`src/rtl/cpt_pkg.sv`:
```
// Shared types and default sizing for the round-robin phase-counter scheduler.
package cpt_pkg;

    localparam int unsigned NREQ_DEFAULT = 4;
    localparam int unsigned SLOT_DEFAULT = 3;

    typedef enum logic [1:0] {
        IDLE = 2'b00,
        RUN  = 2'b01,
        GAP  = 2'b10
    } state_e;

endpackage

```
`src/rtl/cpt_rr_sched_if.sv`:
```
// Requester <-> scheduler bundle; the done vector exists only with CPT_SCHED_DONE_EN.
interface cpt_rr_sched_if #(
    parameter int unsigned NREQ = cpt_pkg::NREQ_DEFAULT,
    parameter int unsigned SLOT = cpt_pkg::SLOT_DEFAULT
) ();
    localparam int unsigned OW = $clog2(NREQ);

    logic [NREQ-1:0] req;
`ifdef CPT_SCHED_DONE_EN
    logic [NREQ-1:0] done;
`endif
    logic [NREQ-1:0] grant;
    logic [OW-1:0]   owner;
    logic            activate;
    logic [SLOT-1:0] phase;
    logic            busy;

`ifdef CPT_SCHED_DONE_EN
    modport master (output req, done, input grant, owner, activate, phase, busy);
    modport slave  (input req, done, output grant, owner, activate, phase, busy);
`else
    modport master (output req, input grant, owner, activate, phase, busy);
    modport slave  (input req, output grant, owner, activate, phase, busy);
`endif

endinterface

```
`src/rtl/cpt_rr_sched_rr_pick.sv`:
```
// Combinational round-robin picker: first set request strictly after last, wrapping.
module rr_pick #(
    parameter int unsigned NREQ = 4,
    localparam int unsigned OW  = $clog2(NREQ)
) (
    input  logic [NREQ-1:0] req,
    input  logic [OW-1:0]   last,
    output logic            found_c,
    output logic [OW-1:0]   idx_c
);

    always_comb begin
        logic [OW-1:0] cand;
        found_c = 1'b0;
        idx_c   = '0;
        cand    = '0;
        for (int unsigned i = 1; i <= NREQ; i++) begin
            cand = OW'((32'(last) + i) % NREQ);
            if (!found_c && req[cand]) begin
                found_c = 1'b1;
                idx_c   = cand;
            end
        end
    end

endmodule

```
`src/rtl/cpt_rr_sched.sv`:
```
// Round-robin owner of the shared one-hot phase counter; IDLE/RUN/GAP FSM with registered outputs.
// Optional early release through the done vector when CPT_SCHED_DONE_EN is defined.
module cpt_rr_sched
    import cpt_pkg::*;
#(
    parameter int unsigned NREQ = NREQ_DEFAULT,
    parameter int unsigned SLOT = SLOT_DEFAULT
) (
    input  logic           clk,
    input  logic           reset,
    cpt_rr_sched_if.slave  bus
);

    localparam int unsigned OW = $clog2(NREQ);

    state_e          state_q, state_d;
    logic [OW-1:0]   last_q, last_d;
    logic [NREQ-1:0] grant_d;
    logic [OW-1:0]   owner_d;
    logic [SLOT-1:0] phase_d;
    logic            activate_d;
    logic            busy_d;
    logic            found_c;
    logic [OW-1:0]   win_c;
    logic            end_c;

    rr_pick #(.NREQ(NREQ)) u_pick (
        .req     (bus.req),
        .last    (last_q),
        .found_c (found_c),
        .idx_c   (win_c)
    );

    // Slot terminates on last phase or owner withdrawal; other requesters are ignored.
    always_comb begin
        end_c = bus.phase[SLOT-1] | ~bus.req[bus.owner];
`ifdef CPT_SCHED_DONE_EN
        end_c = end_c | bus.done[bus.owner];
`endif
    end

    always_comb begin
        state_d    = state_q;
        last_d     = last_q;
        grant_d    = '0;
        owner_d    = '0;
        phase_d    = '0;
        activate_d = 1'b0;
        busy_d     = 1'b0;
        unique case (state_q)
            IDLE, GAP: begin
                if (found_c) begin
                    state_d    = RUN;
                    last_d     = win_c;
                    grant_d    = NREQ'(1) << win_c;
                    owner_d    = win_c;
                    phase_d    = SLOT'(1);
                    activate_d = 1'b1;
                    busy_d     = 1'b1;
                end else begin
                    state_d = IDLE;
                end
            end
            RUN: begin
                busy_d = 1'b1;
                if (end_c) begin
                    state_d = GAP;
                end else begin
                    grant_d    = bus.grant;
                    owner_d    = bus.owner;
                    phase_d    = {bus.phase[SLOT-2:0], 1'b0};
                    activate_d = 1'b1;
                end
            end
            default: state_d = IDLE;
        endcase
    end

    always_ff @(posedge clk or negedge reset) begin
        if (!reset) begin
            state_q      <= IDLE;
            last_q       <= OW'(NREQ - 1);
            bus.grant    <= '0;
            bus.owner    <= '0;
            bus.phase    <= '0;
            bus.activate <= 1'b0;
            bus.busy     <= 1'b0;
        end else begin
            state_q      <= state_d;
            last_q       <= last_d;
            bus.grant    <= grant_d;
            bus.owner    <= owner_d;
            bus.phase    <= phase_d;
            bus.activate <= activate_d;
            bus.busy     <= busy_d;
        end
    end

endmodule

```
`src/flat_wrapper.sv`:
```
// flat-port wrapper written by rule: the top's interface ports become plain ports
module cpt_rr_sched_flat import cpt_pkg::*;
#(
    parameter int unsigned NREQ = NREQ_DEFAULT,
    parameter int unsigned SLOT = SLOT_DEFAULT
)
  (clk, reset, bus_req, bus_grant, bus_owner, bus_activate, bus_phase, bus_busy);
  cpt_rr_sched_if #(.NREQ(NREQ), .SLOT(SLOT)) bus_i ();
  input  logic clk;
  input  logic reset;
  input wire logic [$bits(bus_i.req)-1:0] bus_req;
  output wire logic [$bits(bus_i.grant)-1:0] bus_grant;
  output wire logic [$bits(bus_i.owner)-1:0] bus_owner;
  output wire logic [$bits(bus_i.activate)-1:0] bus_activate;
  output wire logic [$bits(bus_i.phase)-1:0] bus_phase;
  output wire logic [$bits(bus_i.busy)-1:0] bus_busy;
  assign bus_i.req = bus_req;
  assign bus_grant = bus_i.grant;
  assign bus_owner = bus_i.owner;
  assign bus_activate = bus_i.activate;
  assign bus_phase = bus_i.phase;
  assign bus_busy = bus_i.busy;
  cpt_rr_sched #(.NREQ(NREQ), .SLOT(SLOT)) u_core (.clk(clk), .reset(reset), .bus(bus_i));
endmodule
```
`config.mk`:
```
export PLATFORM = ihp-sg13g2
export DESIGN_NAME = cpt_rr_sched_flat
export DESIGN_NICKNAME = d
export VERILOG_FILES = /design/src/rtl/cpt_pkg.sv /design/src/rtl/cpt_rr_sched_if.sv /design/src/rtl/cpt_rr_sched_rr_pick.sv /design/src/rtl/cpt_rr_sched.sv /design/src/flat_wrapper.sv
export SDC_FILE = /design/constraint.sdc
export NUM_CORES = 1
export LEC_CHECK = 0
export BUFFER_PORTS_ARGS = -buffer_cell sg13g2_buf_4
export CAP_MARGIN = 20
export CORE_AREA = 17 17 80 83
export DETAILED_ROUTE_END_ITERATION = 12
export DIE_AREA = 0 0 97 100
export SYNTH_ARGS = -nofsm -noshare
export SYNTH_HDL_FRONTEND = slang
export SYNTH_SLANG_ARGS = --single-unit
```
`constraint.sdc`:
```
create_clock -name clk -period 2 [get_ports clk]
set_clock_uncertainty 0.1 [all_clocks]
set_input_delay 0.4 -clock clk [delete_from_list [all_inputs] [get_ports clk]]
set_output_delay 0.4 -clock clk [all_outputs]
set_load 0.02 [all_outputs]
```
==> run metrics <==
status=finished, final reports clean; layout cell share with drive strength beyond 1=31.8%; TritonRoute pass-1 iters=3; RD Place Congestion=between 0.4 and 0.5; Flop pwr share=57.0%; Yosys warnings=1; worst r2r src=u_core.last_q[1]; Leak=151 nW; startpoint types=input pin; top cell type's share of synthesized area=59.9%; Yosys reg bits=15; count leader, synth=dfrbpq_1; worst skew pair latency=180 ps; ys flop type=dfrbpq_1; cts repair resizes=0; Fin Setup TNS=0 ps; Distinct cells, synth=25; period utilization=between 50% and 60%; first-pass GRT wire length=3410 um; Area contributors post-synth=dfrbpq_1, nand2_1, o21ai_1; die width=97 um; CP max FO=7; num rows=16; hold slack=about 180 ps; H-Tree Depth=2; Max Cap Viol=0; CTS tree=built; clk root buf=buf_2; Clock Sinks=15; CP Capture Type=flip-flop; CTS clk-pin slew, worst paths=40 ps; post-synthesis to final-layout area growth=22.9%; Avg WL per Cell=about 24 um; CP startpoint=bus_req[3]; Crit Path Class=input pin to flip-flop; IO Pins=17; core box area=approximately 3800 um2; port buffer count=16; FF-to-FF End=u_core.bus.grant[3]; crit path to=u_core.bus.owner[1]; Final Max Tran Viols=0; Hold-fix buffers, CTS=0; cell area after synthesis=1230 um2; DRT antenna net count=0; register area share after synthesis=59.9%; total grt overflow=0; Pint=0.000813 W; sw frac=approximately a quarter; Die Footprint=roughly 9700 um2; Layout Utilization=40.0%; Synth Area per Inst=a little under 20 um2; Slew HR=roughly nine tenths; RSZ-0062 raised after global routing=false; P_sw=0.000287 W; via count=491; HPWL Detailed=between 1500 and 2000 um; Initial Util=about a third; Register-to-Register Setup Slack=920 ps; Critical Path Max Stage Delay=around 190 ps; Die H=about 100 um; Post-synth top cells=dfrbpq_1, nand2_1, o21ai_1; DR vias/cell=around 5.8; Routed WL=2010 um; Post-CTS Setup Bufs=0; Peak VDD IR=slightly below 0.005 V; post-synthesis net count=68; fmax=880 MHz; tap cells=0; pwr dens=729 nW/um2; Tot GR Track Use=3.52%; CP arrival=around 1100 ps; Remaining DRCs=0; cts bufs inserted=5; worst path cell trace=buf_4 > nand3b_1 > and3_1 > nor3_2 > nor2b_2 > a21o_1; ANT cells=0; Final min period=around 1100 ps; Synth area leader=dfrbpq_1; Pwr Total=around 0.0011 W; fin nets=92; Max Root-Sink Buffers=2; antenna violations before repair=0; Comb pwr share=about a third; R2R depth=5; Setup-failing EPs final=0; slowest cell on the critical path=nor3_2; largest net degree at the start of global routing=9; Tightest Pin Transition=248 ps; max-fanout violation count=0; critical path required time=~2000 ps; vias in the first global route=565; Final Hold Vio Count=0; Iter 0 DRT Violations=20; Hold Path Class=flip-flop to flip-flop; Clk network pwr share=10.4%; Syn Inst Count=between 60 and 70
area by class of cell:
class | instances | area (um2)
Inverter | 3 | 18.1
Clock inverter | 1 | 5.44
Sequential cell | 15 | 735
Timing Repair Buffer | 19 | 254
Fill cell | 235 | 2270
Clock buffer | 5 | 45.4
Multi-Input combinational cell | 42 | 450
metal layers:
layer / share of wire (%) / vias up / GRT usage, % / wire length (um)
Metal1: - / 270 / - / -
Metal2: 47 / 219 / 8.26 / 941
Metal3: 52 / 2 / 6.00 / 1050
Metal4: 0.94 / 0 / 0.160 / 19
Metal5: 0 / - / 0 / 0
power by group through the flow:
| stage | Sequential (W) | Combinational [W] | Clock [W] |
|---|---|---|---|
| after floorplan | 0.000670 | 0.000183 | 0 |
| after global placement | 0.000632 | 0.000362 | 0 |
| after CTS | 0.000628 | 0.000367 | 0.000119 |
| after detailed placement | 0.000633 | 0.000366 | 0 |
| after global routing | 0.000635 | 0.000401 | 0.000131 |
| final | 0.000627 | 0.000358 | 0.000114 |
how the worst min path moves through the flow:
stage	start	to	slack, ps	depth (start not counted)
after global placement	u_core.bus.phase[1]	u_core.bus.phase[2]	170	1
after global routing	u_core.bus.phase[0]	u_core.bus.phase[1]	190	1
after CTS	u_core.bus.phase[0]	u_core.bus.phase[1]	180	1
after floorplan	u_core.state_q[0]	u_core.last_q[1]	190	2
final	u_core.bus.phase[0]	u_core.bus.phase[1]	180	1
after detailed placement	u_core.bus.phase[1]	u_core.bus.phase[2]	170	1
metrics by stage:
stage,cell area (um2),cells,setup slack [ps]
after floorplan,1230,62,880
after global placement,1460,79,685
after detailed placement,1460,79,676
after CTS,1510,85,861
after global routing,1510,85,775
final,1510,85,863
cells in the final DEF (no fill, tap or decap), drive strengths merged:
cell type	count
and2	3
nand2	8
buf	24
a21o	2
o21ai	5
nor2	3
mux2	2
nor4	1
or2	3
inv	4
nor3	2
mux4	1
nor2b	2
nand3b	1
nand2b	3
a22oi	1
dfrbpq	15
nand3	1
a21oi	3
and3	1
worst max-delay path, delay by kind of cell:
kind,cells,cell delay [ps]
compound gates,1,70
simple gates,4,550
buf+inv,1,80
cell families (layout without fill, tap and decap cells):
group                  count (synthesis)  count (layout)  share of synthesized area (%)
AND/OR/NAND/NOR                       28              28                           21.7
flip-flops                            15              15                           59.9
buffers and inverters                  5              28                           3.40
multiplexers                           3               3                           6.07
AO/OA/AOI/OAI                         11              11                           8.87
sequential cells by signal, indices dropped and copies added (netlist names):
name                 flops
u_core.state_q           2
u_core.bus.owner         2
u_core.bus.activate      1
u_core.bus.grant         4
u_core.last_q            2
u_core.bus.phase         3
u_core.bus.busy          1
Note: power is estimated with default switching activity, not from simulation.
